<file path="config.mk">
export PLATFORM = ihp-sg13g2
export DESIGN_NAME = seg_scan_ctrl
export DESIGN_NICKNAME = d
export VERILOG_FILES = /design/src/rtl/seg_pkg.sv /design/src/rtl/hex7seg.sv /design/src/rtl/seg_scan_ctrl.sv
export SDC_FILE = /design/constraint.sdc
export NUM_CORES = 1
export LEC_CHECK = 0
export BUFFER_PORTS_ARGS = -buffer_cell sg13g2_buf_2
export CAP_MARGIN = 20
export CORE_AREA = 18 18 205 208
export DETAILED_ROUTE_END_ITERATION = 7
export DIE_AREA = 0 0 223 226
export PLACE_DENSITY = 0.57
export REMOVE_ABC_BUFFERS = 1
export SLEW_MARGIN = 0
export SYNTH_ARGS = -nofsm -noshare
export SYNTH_HDL_FRONTEND = slang
export SYNTH_SLANG_ARGS = --single-unit
export TNS_END_PERCENT = 1
</file>
<file path="constraint.sdc">
create_clock -name clk -period 4.4 [get_ports clk]
set_input_delay 0.88 -clock clk [delete_from_list [all_inputs] [get_ports clk]]
set_output_delay 0.88 -clock clk [all_outputs]
set_load 0.03 [all_outputs]
</file>
<file path="src/rtl/seg_pkg.sv">
// seg_pkg: shared types and helpers for the seven-segment display path.
//   seg_t       7-bit segment vector {g,f,e,d,c,b,a}, bit 0 = segment a
//   SEG_OFF     active-low pattern with every segment dark
//   hex_to_seg  nibble to active-high segment pattern (0-9, A, b, C, d, E, F)
`timescale 1ns/1ps
package seg_pkg;

  typedef logic [6:0] seg_t;

  localparam seg_t SEG_OFF = 7'h7F;

  function automatic seg_t hex_to_seg(input logic [3:0] nib);
    seg_t s;
    case (nib)
      4'h0: s = 7'h3F;
      4'h1: s = 7'h06;
      4'h2: s = 7'h5B;
      4'h3: s = 7'h4F;
      4'h4: s = 7'h66;
      4'h5: s = 7'h6D;
      4'h6: s = 7'h7D;
      4'h7: s = 7'h07;
      4'h8: s = 7'h7F;
      4'h9: s = 7'h6F;
      4'hA: s = 7'h77;
      4'hB: s = 7'h7C;
      4'hC: s = 7'h39;
      4'hD: s = 7'h5E;
      4'hE: s = 7'h79;
      default: s = 7'h71;
    endcase
    return s;
  endfunction

endpackage

</file>
<file path="src/rtl/hex7seg.sv">
// hex7seg: combinational hex nibble to active-high segment decoder.
//   nibble  in   4  hex digit value
//   seg     out  7  segments {g..a}, 1 = lit
`timescale 1ns/1ps
module hex7seg
  import seg_pkg::*;
(
  input  logic [3:0] nibble,
  output logic [6:0] seg
);

  assign seg = hex_to_seg(nibble);

endmodule

</file>
<file path="src/rtl/seg_scan_ctrl.sv">
// seg_scan_ctrl: multiplexed seven-segment scan controller.
// Scans DIGITS hex digits onto shared active-low anode/segment lines with
// per-digit decimal points and enables, PWM brightness, and a shadow/active
// register pair so new values only appear at a frame boundary.
//   clk         in   1           system clock (rising edge)
//   reset       in   1           asynchronous active-high reset
//   hex         in   4*DIGITS    digit values, digit i = hex[4i+3:4i]
//   dp_in       in   DIGITS      decimal point request per digit, 1 = lit
//   digit_en    in   DIGITS      digit enable, 0 = dark
//   brightness  in   PWM_BITS    duty code, all-ones = full on
//   load        in   1           strobe capturing the inputs into the shadow set
//   an          out  DIGITS      anodes, active-low
//   seg         out  7           segments {g..a}, active-low
//   dp          out  1           decimal point, active-low
//   frame_done  out  1           pulse on the cycle after a frame boundary
//   pending     out  1           shadow holds an uncommitted load
// Optional macro SEG_LZ_BLANK_EN enables leading-zero blanking.
`timescale 1ns/1ps
module seg_scan_ctrl
  import seg_pkg::*;
#(
  parameter int DIGITS   = 8,
  parameter int CLK_DIV  = 100000,
  parameter int PWM_BITS = 4
) (
  input  logic                  clk,
  input  logic                  reset,
  input  logic [4*DIGITS-1:0]   hex,
  input  logic [DIGITS-1:0]     dp_in,
  input  logic [DIGITS-1:0]     digit_en,
  input  logic [PWM_BITS-1:0]   brightness,
  input  logic                  load,
  output logic [DIGITS-1:0]     an,
  output logic [6:0]            seg,
  output logic                  dp,
  output logic                  frame_done,
  output logic                  pending
);

  localparam int SLOT_W = $clog2(CLK_DIV);
  localparam int SEL_W  = (DIGITS > 1) ? $clog2(DIGITS) : 1;
  localparam logic [SLOT_W-1:0] SLOT_LAST = SLOT_W'(CLK_DIV - 1);
  localparam logic [SEL_W-1:0]  SEL_LAST  = SEL_W'(DIGITS - 1);

  logic [SLOT_W-1:0]   slot_cnt;
  logic [SEL_W-1:0]    sel;
  logic [PWM_BITS-1:0] pwm_cnt;

  logic [4*DIGITS-1:0] sh_hex, act_hex;
  logic [DIGITS-1:0]   sh_dp, act_dp;
  logic [DIGITS-1:0]   sh_en, act_en;
  logic [PWM_BITS-1:0] sh_bri, act_bri;

  logic slot_wrap, boundary, commit;
  logic [4*DIGITS-1:0] cmt_hex;
  logic [DIGITS-1:0]   cmt_dp, cmt_en;
  logic [PWM_BITS-1:0] cmt_bri;

  assign slot_wrap = (slot_cnt == SLOT_LAST);
  assign boundary  = slot_wrap && (sel == SEL_LAST);
  assign commit    = boundary && (pending || load);

  // A load on the boundary cycle bypasses the shadow so it lands this frame.
  assign cmt_hex = load ? hex        : sh_hex;
  assign cmt_dp  = load ? dp_in      : sh_dp;
  assign cmt_en  = load ? digit_en   : sh_en;
  assign cmt_bri = load ? brightness : sh_bri;

  always_ff @(posedge clk or posedge reset) begin
    if (reset) begin
      slot_cnt <= '0;
      sel      <= '0;
      pwm_cnt  <= '0;
      pending  <= 1'b0;
      sh_hex   <= '0;
      sh_dp    <= '0;
      sh_en    <= '0;
      sh_bri   <= '0;
      act_hex  <= '0;
      act_dp   <= '0;
      act_en   <= '0;
      act_bri  <= '0;
    end else begin
      pwm_cnt <= pwm_cnt + 1'b1;
      if (slot_wrap) begin
        slot_cnt <= '0;
        sel      <= (sel == SEL_LAST) ? '0 : sel + 1'b1;
      end else begin
        slot_cnt <= slot_cnt + 1'b1;
      end
      if (load) begin
        sh_hex <= hex;
        sh_dp  <= dp_in;
        sh_en  <= digit_en;
        sh_bri <= brightness;
      end
      if (commit) begin
        act_hex <= cmt_hex;
        act_dp  <= cmt_dp;
        act_en  <= cmt_en;
        act_bri <= cmt_bri;
        pending <= 1'b0;
      end else if (load) begin
        pending <= 1'b1;
      end
    end
  end

`ifdef SEG_LZ_BLANK_EN
  logic [DIGITS-1:0] blank_mask;

  // Walk down from the top digit; zeros without a dp stay dark until the
  // first visible content. Digit 0 is never blanked.
  function automatic logic [DIGITS-1:0] lz_mask(input logic [4*DIGITS-1:0] h,
                                                input logic [DIGITS-1:0]   d);
    logic [DIGITS-1:0] m;
    logic lead;
    m    = '0;
    lead = 1'b1;
    for (int i = DIGITS - 1; i >= 1; i--) begin
      if ((h[4*i +: 4] != 4'h0) || d[i]) lead = 1'b0;
      m[i] = lead;
    end
    return m;
  endfunction

  always_ff @(posedge clk or posedge reset) begin
    if (reset) blank_mask <= '0;
    else if (commit) blank_mask <= lz_mask(cmt_hex, cmt_dp);
  end
`endif

  logic [3:0]        nib_sel;
  logic              en_sel, dp_sel, blank_sel, lit_p0;
  logic [DIGITS-1:0] an_p0;
  logic [6:0]        seg_dec;

  always_comb begin
    nib_sel   = 4'h0;
    en_sel    = 1'b0;
    dp_sel    = 1'b0;
    blank_sel = 1'b0;
    for (int i = 0; i < DIGITS; i++) begin
      if (sel == SEL_W'(i)) begin
        nib_sel = act_hex[4*i +: 4];
        en_sel  = act_en[i];
        dp_sel  = act_dp[i];
`ifdef SEG_LZ_BLANK_EN
        blank_sel = blank_mask[i];
`endif
      end
    end
    lit_p0 = en_sel && !blank_sel && (pwm_cnt <= act_bri);
    an_p0  = '1;
    for (int i = 0; i < DIGITS; i++) begin
      if (lit_p0 && (sel == SEL_W'(i))) an_p0[i] = 1'b0;
    end
  end

  hex7seg u_dec (
    .nibble (nib_sel),
    .seg    (seg_dec)
  );

  // Stage boundary: registered pin drivers, one cycle behind scan state.
  always_ff @(posedge clk or posedge reset) begin
    if (reset) begin
      an         <= '1;
      seg        <= SEG_OFF;
      dp         <= 1'b1;
      frame_done <= 1'b0;
    end else begin
      an         <= an_p0;
      seg        <= lit_p0 ? ~seg_dec : SEG_OFF;
      dp         <= lit_p0 ? ~dp_sel : 1'b1;
      frame_done <= boundary;
    end
  end

endmodule
</file>
==> impl_metrics.json, run 1 <==
{
  "synth_top_cells_by_count": "dfrbpq_1, mux2_1, inv_1, nor2_1, xnor2_1",
  "drv_slew": 0,
  "track_usage_pct": 5.03,
  "insertion_delay_ns": 0.37,
  "use_metal3_pct": 8.51,
  "cts_buffer_depth": 3,
  "critical_path.max_stage_delay_ns": 0.28,
  "metal2_length_mm": 9.84,
  "critPathKind": "flip-flop to flip-flop",
  "tightest_slew_ns": 0.332,
  "yosysSeqAreaShare_pct": 62.9,
  "netlist.area_leader.share_pct": 62.9,
  "coreArea_um2": 35300,
  "holdBufCountCts": 0,
  "hold_violations": 0,
  "grt_pass1_vias": 4156,
  "dieHeight_um": 226,
  "worstSetupEndpointType": "flip-flop",
  "powerDensity_nw_per_um2": 259,
  "slowest_stage": "buf_1",
  "cts_resized": 0,
  "crit_top_cell": "buf_1",
  "grtUsagemetal4_pct": 0,
  "dieArea_um2": 50400,
  "n_fill_cell": 2122,
  "cp-start-kind": "flip-flop",
  "drv_fanout": 1,
  "wl_mm": 18.5,
  "ios": 73,
  "pwr-share-seq_pct": 52.9,
  "synth_warnings": 1,
  "crit_chain": "buf_1, buf_1, mux2_1, mux4_1, a21oi_1, buf_1, nor3_1, a21o_1, a221oi_1",
  "utilization_pct": 38.7,
  "synth.most_common_cell": "dfrbpq_1",
  "cts_made_buffers": 49,
  "avgSynthCellArea_um2": 24.8,
  "rows": 50,
  "synth_area_um2": 11400,
  "rsz0062_at_grt": "false",
  "p_clk_share_pct": 43.8,
  "antenna_found_initial": 0,
  "route.metal3.wl_mm": 8.56,
  "fin_nets": 660,
  "grt_pass1_wl_mm": 28.7,
  "cts_root_buf": "buf_8",
  "fmax_mhz": 472,
  "grt_max_degree": 17,
  "drive_gt1_share_pct": 20.3,
  "ff_latch_area_um2": 7150,
  "area_delta_synth_final_pct": 19.9,
  "dr.pass1.iters": 4,
  "grt.overflow.total": 0,
  "die_w_um": 223,
  "finalWeightedCongestion": 0.488,
  "diodes": 0,
  "path_max_fanout": 8,
  "cts_max_level": 5,
  "violations": "max-fanout violations",
  "port_buffers": 72,
  "multi_input_comb_area_um2": 3710,
  "outcome": "complete, but fails checks",
  "switching_power_mw": 0.531,
  "p_leak_nw": 1450,
  "muxShareOfSynthArea_pct": 20.4,
  "yosys_most_used_dff": "dfrbpq_1",
  "initial_core_util_pct": 32.2,
  "hp-class": "flip-flop to flip-flop",
  "clk_pin_slew_worst_paths_ns": 0.03,
  "top_usage_layer": "Metal2",
  "setup_viol": 0,
  "place_hpwl_mm": 14.0,
  "drc_errors": 0,
  "min_period_ns": 2.12,
  "syn_inst": 459,
  "synth_xor_area_share_pct": 2.81,
  "p_comb_share_pct": 3.3,
  "peakVddDrop_mv": 2.24,
  "synth_area_leader_cell": "dfrbpq_1",
  "synth_compound_area_share_pct": 2.82,
  "worstPathArrival_ns": 2.33,
  "period_share_pct": 48.1,
  "power.internal_mw": 3.00,
  "ys_types": 32,
  "clock_sinks": 146,
  "slew_headroom_pct": 86.8,
  "clock_skew_ns": 0.0108,
  "switching_share_pct": 15.0,
  "tap-cell-count": 0,
  "grt_use_metal2_pct": 11.9,
  "viasPerCell": 6.04,
  "drtIter0Drc": 133,
  "setup_tns_ns": 0,
  "ys_seq_elements": 146,
  "wl_per_cell_um": 30.0,
  "synthTopCellsByArea": "dfrbpq_1, mux2_1, mux4_1",
  "dr_wl_metal4_um": 126,
  "cts_tree": "done",
  "drv_cap": 0,
  "cp.required_ns": 4.61,
  "vias": 3729,
  "postRouteAntennaNets": 0,
  "synth-simple-area-share_pct": 6.60,
  "cts_setup_buffers": 0,
  "synth_comb_area_leader": "multiplexers"
}
## flip-flops by register name, indices dropped and copies added, names as in the netlist, 8 cells and up
name	count
act_en	8
sh_dp	8
sh_hex	32
act_hex	32
sh_en	8
act_dp	8
slot_cnt	17
an	8
## power groups by stage
stage                     clock (mW)  sequential, mW  combinational [mW]
after global placement             0            1.88               0.116
after floorplan                    0            1.89              0.0719
after global routing            1.63            1.87               0.130
after CTS                       1.57            1.87               0.120
final                           1.55            1.87               0.117
after detailed placement           0            1.88               0.118
## worst max-delay path, delay by kind of cell, from the launching register on
kind	cells	cell delay, ns
AND/OR/NAND/NOR	1	0.08
AO/OA/AOI/OAI	3	0.52
buffers and inverters	3	0.72
flip-flops	1	0.26
multiplexers	2	0.38
## per-layer routing
layer   vias to the layer above  part of all wire (%)
Metal5                        -                     0
Metal3                       29                    46
Metal1                     2022                     -
Metal4                        0                  0.68
Metal2                     1678                    53
## through the flow
stage,setup WS (ns),hold WS (ns),cells,power [mW],cell area (um2)
final,2.28,0.282,617,3.53,13600
after floorplan,0.823,0.259,433,1.96,11100
after global placement,2.20,0.270,554,2.00,12100
after CTS,2.25,0.285,617,3.56,13600
after detailed placement,2.15,0.275,554,2.00,12100
after global routing,2.08,0.296,617,3.63,13600
## area by class of cell
class,count,area share [%]
sequential,146,52.4
multi-input combinational,252,27.2
clock buffer,49,11.0
timing repair buffer,121,7.40
inverter,35,1.40
clock inverter,14,0.559
## final timing paths
| kind | end | startpoint | cells after the start | slack, ns |
|---|---|---|---|---|
| max in group asynchronous | an[0]$_DFF_PP1_ | reset | 6 | 2.58 |
| worst min-delay path | slot_cnt[3]$_DFF_PP0_ | slot_cnt[3]$_DFF_PP0_ | 1 | 0.28 |
| min in group asynchronous | act_hex[26]$_DFFE_PP0P_ | reset | 2 | 0.83 |
| worst min register to register | slot_cnt[3]$_DFF_PP0_ | slot_cnt[3]$_DFF_PP0_ | 1 | 0.28 |
| worst max register to register | seg[0]$_DFF_PP1_ | sel[0]$_DFFE_PP0P_ | 9 | 2.28 |
| worst max-delay path | seg[0]$_DFF_PP1_ | sel[0]$_DFFE_PP0P_ | 9 | 2.28 |
## cells by family (layout without fill, tap and decap cells)
kind of cell | count (synthesis) | after routing
xor+xnor | 22 | 22
flops | 146 | 146
buf+inv | 61 | 219
simple gates | 83 | 83
compound gates | 27 | 27
mux | 120 | 120
## placed cells by master (no fill, tap or decap), types with 2 or more instances in the layout
cell type,Yosys,final
mux4_1,7,7
nand4_1,3,3
a21oi_1,4,4
inv_1,35,49
nand3_1,7,7
o21ai_1,8,8
nor4_1,2,2
buf_2,6,72
nand2_1,13,13
or3_1,3,3
a221oi_1,12,12
nor2_1,18,18
xnor2_1,17,17
dfrbpq_1,146,146
buf_16,0,16
xor2_1,5,5
and2_1,8,8
nor2b_1,7,7
mux2_1,113,113
buf_8,6,33
nand2b_1,8,8
nor3_1,8,8
buf_1,10,49
Note: power is estimated with default switching activity, not from simulation.
==> inputs of run 2 (changes only) <==
==> constraint.sdc (replaced) <==
create_clock -name clk -period 2.1 [get_ports clk]
set_input_delay 0.42 -clock clk [delete_from_list [all_inputs] [get_ports clk]]
set_output_delay 0.42 -clock clk [all_outputs]
set_load 0.03 [all_outputs]
==> impl_metrics.json, run 2 (same netlist as run 1, synthesis figures left out) <==
{
  "holdBufCountCts": 0,
  "reg2reg_from": "sel[1]$_DFFE_PP0P_",
  "fin_nets": 668,
  "placed_cell_area_um2": 12100,
  "rows": 50,
  "metal2_length_mm": 10.8,
  "dr.pass1.iters": 4,
  "worstSetupEndpointType": "flip-flop",
  "grt_pass1_vias": 4294,
  "route.metal3.wl_mm": 8.69,
  "coreArea_um2": 35300,
  "peakVddDrop_mv": 5.58,
  "worst_slack_ns": 0.405,
  "antenna_found_initial": 0,
  "port_buffers": 72,
  "fmax_mhz": 590,
  "utilization_pct": 38.9,
  "period_share_pct": 80.7,
  "dieHeight_um": 226,
  "tightest_slew_ns": 0.274,
  "grt_pass1_wl_mm": 31.0,
  "ios": 73,
  "diodes": 0,
  "dieArea_um2": 50400,
  "rsz0062_at_grt": "false",
  "wl_per_cell_um": 31.7,
  "finalWeightedCongestion": 0.487,
  "slowest_stage": "dfrbpq_1",
  "cts_buffer_depth": 3,
  "cts_setup_buffers": 0,
  "grt_max_degree": 17,
  "die_w_um": 223,
  "cts_tree": "done",
  "violations": "max-fanout violations",
  "initial_core_util_pct": 32.2,
  "cts_max_level": 5,
  "track_usage_pct": 5.45,
  "insertion_delay_ns": 0.37,
  "critPathKind": "flip-flop to flip-flop",
  "drv_fanout": 1,
  "clock_sinks": 146,
  "clk_pin_slew_worst_paths_ns": 0.03,
  "setup_viol": 0,
  "slew_headroom_pct": 89.1,
  "layout_common_cells": "dfrbpq_1, mux2_1, buf_2",
  "drtIter0Drc": 131,
  "cts_made_buffers": 49,
  "worstHoldStart": "hex[30]",
  "crit_top_cell": "buf_1",
  "area_delta_synth_final_pct": 20.6,
  "place_hpwl_mm": 14.8,
  "fin_area_um2": 13700,
  "crit_chain": "buf_1, buf_1, mux4_1, a21oi_2, buf_1, nand2b_1, o21ai_1, a221oi_1",
  "drv_cap": 0,
  "final_common_cell": "dfrbpq_1",
  "vias": 3799,
  "cts_resized": 0,
  "drc_errors": 0,
  "critical_path.max_stage_delay_ns": 0.32,
  "critPathLaunch": "sel[1]$_DFFE_PP0P_",
  "placed_cells": 562,
  "hold_violations": 0,
  "layout.cells.non_filler": 625,
  "path_max_fanout": 8,
  "wl_mm": 19.8,
  "outcome": "complete, but fails checks",
  "worstPathArrival_ns": 1.92,
  "tap-cell-count": 0,
  "cp.required_ns": 2.33,
  "p_leak_nw": 1440,
  "powerDensity_nw_per_um2": 541,
  "viasPerCell": 6.08,
  "cp-start-kind": "flip-flop",
  "drv_slew": 0,
  "dr.max_layer_used": "Metal4",
  "clock_skew_ns": 0.00455,
  "n_fill_cell": 2125,
  "drive_gt1_share_pct": 21.4,
  "min_period_ns": 1.69,
  "pre_cts_ws_ns": 0.394,
  "postRouteAntennaNets": 0,
  "reg.largest.list": "act_hex (32), sh_hex (32), slot_cnt (17)",
  "hp-class": "input port to flip-flop",
  "cts_root_buf": "buf_8",
  "grt.overflow.total": 0,
  "dr_wl_metal4_um": 275
}
[run 2: final timing paths]
path                                           to  slack (ns)  cells past startpoint
max                              seg[1]$_DFF_PP1_        0.41                      8
min                          sh_hex[30]$_DFF_PP0_        0.26                      2
max reg2reg                      seg[1]$_DFF_PP1_        0.41                      8
min reg2reg                 slot_cnt[4]$_DFF_PP0_        0.29                      1
max in group asynchronous  act_bri[0]$_DFFE_PP0P_        1.07                      5
min in group asynchronous     sh_hex[8]$_DFF_PP0_        0.56                      3
[run 2: cell type report]
| type | count | area (um2) | share of cell area, % |
|---|---|---|---|
| multi-input combinational | 252 | 3710 | 27.0 |
| timing repair buffer | 129 | 1090 | 7.97 |
| sequential | 146 | 7150 | 52.1 |
| clock inverter | 14 | 76.2 | 0.555 |
| inverter | 35 | 191 | 1.39 |
| clock buffer | 49 | 1500 | 11.0 |
[run 2: power by group]
part / switching [mW] / internal [mW] / total [mW]
combinational: 0.124 / 0.130 / 0.253
sequential: 0.0324 / 3.89 / 3.92
clock: 0.979 / 2.28 / 3.26
total: 1.14 / 6.29 / 7.43
[run 2: worst max-delay path: cells and delay by family, from the launching register on]
kind	cells	cell delay, ns
multiplexers	1	0.28
flip-flops	1	0.32
AO/OA/AOI/OAI	3	0.29
AND/OR/NAND/NOR	1	0.13
buffers and inverters	3	0.54
[run 2: per-stage QoR]
stage / power, mW / hold slack [ns] / setup TNS (ns)
5_1_grt: 7.64 / 0.225 / 0
2_1_floorplan: 4.11 / 0.259 / -148.52
3_5_place_dp: 4.21 / 0.280 / 0
3_3_place_gp: 4.20 / 0.275 / 0
4_1_cts: 7.48 / 0.232 / 0
6_report: 7.43 / 0.263 / 0
[run 2: layer usage]
| layer | GRT usage [%] | vias up |
|---|---|---|
| Metal5 | 0 | - |
| Metal1 | - | 2039 |
| Metal3 | 8.65 | 44 |
| Metal2 | 13.5 | 1716 |
| Metal4 | 0.0769 | 0 |
==> inputs of run 3 (changes only) <==
--- a/config.mk
+++ b/config.mk
@@ -5,11 +5,12 @@
 export SDC_FILE = /design/constraint.sdc
 export NUM_CORES = 1
 export LEC_CHECK = 0
+export ABC_AREA = 1
 export BUFFER_PORTS_ARGS = -buffer_cell sg13g2_buf_2
 export CAP_MARGIN = 20
-export CORE_AREA = 18 18 205 208
+export CORE_AREA = 18 18 207 210
 export DETAILED_ROUTE_END_ITERATION = 7
-export DIE_AREA = 0 0 223 226
+export DIE_AREA = 0 0 225 228
 export PLACE_DENSITY = 0.57
 export REMOVE_ABC_BUFFERS = 1
 export SLEW_MARGIN = 0
==> constraint.sdc (replaced) <==
create_clock -name clk -period 1.6 [get_ports clk]
set_input_delay 0.32 -clock clk [delete_from_list [all_inputs] [get_ports clk]]
set_output_delay 0.32 -clock clk [all_outputs]
set_load 0.03 [all_outputs]
==> impl_metrics.json, run 3 <==
{
  "drv_cap": 0,
  "place_hpwl_mm": 16.3,
  "synth_area_leader_cell": "dfrbpq_1",
  "critPathKind": "flip-flop to flip-flop",
  "holdBufCountCts": 0,
  "metal2_length_mm": 11.1,
  "clock_skew_ns": 0.00720,
  "final_common_cell": "inv_1",
  "layout_common_cells": "inv_1, nand2_1, dfrbpq_1",
  "dr.pass1.iters": 4,
  "viasPerCell": 5.35,
  "postRouteAntennaNets": 0,
  "antenna_found_initial": 0,
  "route.metal3.wl_mm": 10.0,
  "cts_buffer_depth": 3,
  "diodes": 0,
  "synthTopCellsByArea": "dfrbpq_1, nand2_1, inv_1",
  "tap-cell-count": 0,
  "clock_sinks": 146,
  "rows": 50,
  "ios": 73,
  "drtIter0Drc": 160,
  "coreArea_um2": 35700,
  "die_w_um": 225,
  "grt_pass1_vias": 5298,
  "cts_max_level": 5,
  "dieArea_um2": 51300,
  "fin_area_um2": 14600,
  "avgSynthCellArea_um2": 16.1,
  "peakVddDrop_mv": 10.5,
  "cp-start-kind": "flip-flop",
  "violations": "max-fanout violations",
  "dieHeight_um": 228,
  "drc_errors": 0,
  "n_fill_cell": 2219,
  "multi_input_comb_area_um2": 3390,
  "hp-class": "input port to flip-flop",
  "fmax_mhz": 692,
  "period_share_pct": 90.4,
  "track_usage_pct": 5.73,
  "path_max_fanout": 7,
  "synth_top_cells_by_count": "inv_1, dfrbpq_1, nand2_1, a21oi_1, o21ai_1",
  "wl_mm": 21.3,
  "cts_made_buffers": 49,
  "yosys_most_used_dff": "dfrbpq_1",
  "area_delta_synth_final_pct": 26.0,
  "slew_headroom_pct": 84.5,
  "finalWeightedCongestion": 0.490,
  "drive_gt1_share_pct": 19.6,
  "p_leak_nw": 1400,
  "netlist.area_leader.share_pct": 61.5,
  "setup_tns_ns": 0,
  "initial_core_util_pct": 32.6,
  "cts_tree": "done",
  "synth_area_um2": 11600,
  "syn_inst": 722,
  "min_period_ns": 1.45,
  "power.total_mw": 9.61,
  "wl_per_cell_um": 23.3,
  "placed_cell_area_um2": 12900,
  "drv_fanout": 1,
  "drv_slew": 0,
  "synth.most_common_cell": "inv_1",
  "cp.required_ns": 1.86,
  "outcome": "complete, but fails checks",
  "synth_warnings": 1,
  "powerDensity_nw_per_um2": 656,
  "ys_types": 27,
  "cts_root_buf": "buf_8",
  "ff_latch_area_um2": 7160,
  "grt_max_degree": 17,
  "tightest_slew_ns": 0.389,
  "port_buffers": 72,
  "vias": 4904,
  "reg.largest.list": "act_hex (32), sh_hex (32), slot_cnt (17)",
  "yosysSeqAreaShare_pct": 61.5,
  "clk_pin_slew_worst_paths_ns": 0.03,
  "grt.overflow.total": 0,
  "insertion_delay_ns": 0.37,
  "setup_viol": 0,
  "worstSetupEndpointType": "flip-flop",
  "reg2reg_setup_slack_ns": 0.15,
  "grt_pass1_wl_mm": 33.7,
  "fin_nets": 960,
  "worstPathArrival_ns": 1.70,
  "ys_seq_elements": 146,
  "dr_wl_metal4_um": 171,
  "hold_violations": 0
}
==> run 3: cell count changes after synthesis, moves of 8 or more <==
| cell | previous run | this run |
|---|---|---|
| nand2_1 | 13 | 146 |
| a221oi_1 | 12 | 0 |
| mux2_1 | 113 | 0 |
| a21oi_1 | 4 | 67 |
| xnor2_1 | 17 | 9 |
| a22oi_1 | 1 | 14 |
| inv_1 | 35 | 162 |
| o21ai_1 | 8 | 64 |
| buf_1 | 10 | 24 |
| nor2_1 | 18 | 26 |
==> run 3: power breakdown <==
part / total [mW] / switching [mW] / internal, mW
sequential: 5.05 / 0.0183 / 5.04
combinational: 0.288 / 0.169 / 0.119
clock: 4.27 / 1.28 / 2.99
total: 9.61 / 1.46 / 8.14
==> run 3: final cells by class <==
type                    count  share of cell area (%)
clock inverters            14                   0.520
clock buffers              49                    10.3
repair buffers            161                    11.1
multi-input cells         384                    23.1
inverters                 163                    6.11
flip-flops and latches    146                    48.9
==> run 3: path summary, 6_finish.rpt <==
check                      cells past startpoint                 start                       to
setup / recovery                              11    sel[0]$_DFFE_PP0P_         seg[0]$_DFF_PP1_
min in group asynchronous                      3                 reset  act_hex[18]$_DFFE_PP0P_
max in group asynchronous                      4                 reset          an[5]$_DFF_PP1_
hold reg to reg                                1  pwm_cnt[0]$_DFF_PP0_     pwm_cnt[0]$_DFF_PP0_
setup reg to reg                              11    sel[0]$_DFFE_PP0P_         seg[0]$_DFF_PP1_
hold / removal                                 5                hex[8]      sh_hex[8]$_DFF_PP0_
==> run 3: timing repair <==
action	in CTS	in global routing
setup buffers	0	5
pin swaps	0	3
gates resized for setup	2	13
gates cloned	0	0
endpoints found under the setup margin	5	55
==> run 3: kinds of logic (layout without fill, tap and decap cells) <==
family | Yosys count | in the layout | synth area share, %
xor+xnor | 12 | 12 | 1.50
flops | 146 | 146 | 61.5
compound gates | 146 | 146 | 11.6
buf+inv | 192 | 387 | 9.76
simple gates | 226 | 226 | 15.6
==> run 3: layer usage <==
metal   vias up  global-route usage [%]  part of all wire (%)
Metal2     2140                    13.6                    52
Metal1     2728                       -                     -
Metal5        -                       0                     0
Metal3       36                    9.77                    47
Metal4        0                       0                  0.80
==> run 3: critical path, cell delays in order, from the launching register on <==
cell and delay [ns]:
dfrbpq_1 0.23, inv_1 0.10, nor3_2 0.07, buf_8 0.09
buf_1 0.08, nand2_1 0.04, o21ai_1 0.07, nor4_2 0.26
inv_1 0.11, a21oi_1 0.12, o21ai_1 0.07, and2_1 0.09
==> run 3: metrics by stage <==
stage	hold slack (ns)	util, %	instances	setup WS, ns
6_report	0.201	41.1	917	0.154
4_1_cts	0.178	40.8	912	0.0345
2_1_floorplan	0.257	-	693	-1.59
3_5_place_dp	0.272	36.3	849	-0.00558
5_1_grt	0.182	41.1	917	-0.0162
3_3_place_gp	0.268	36.3	849	0.0692
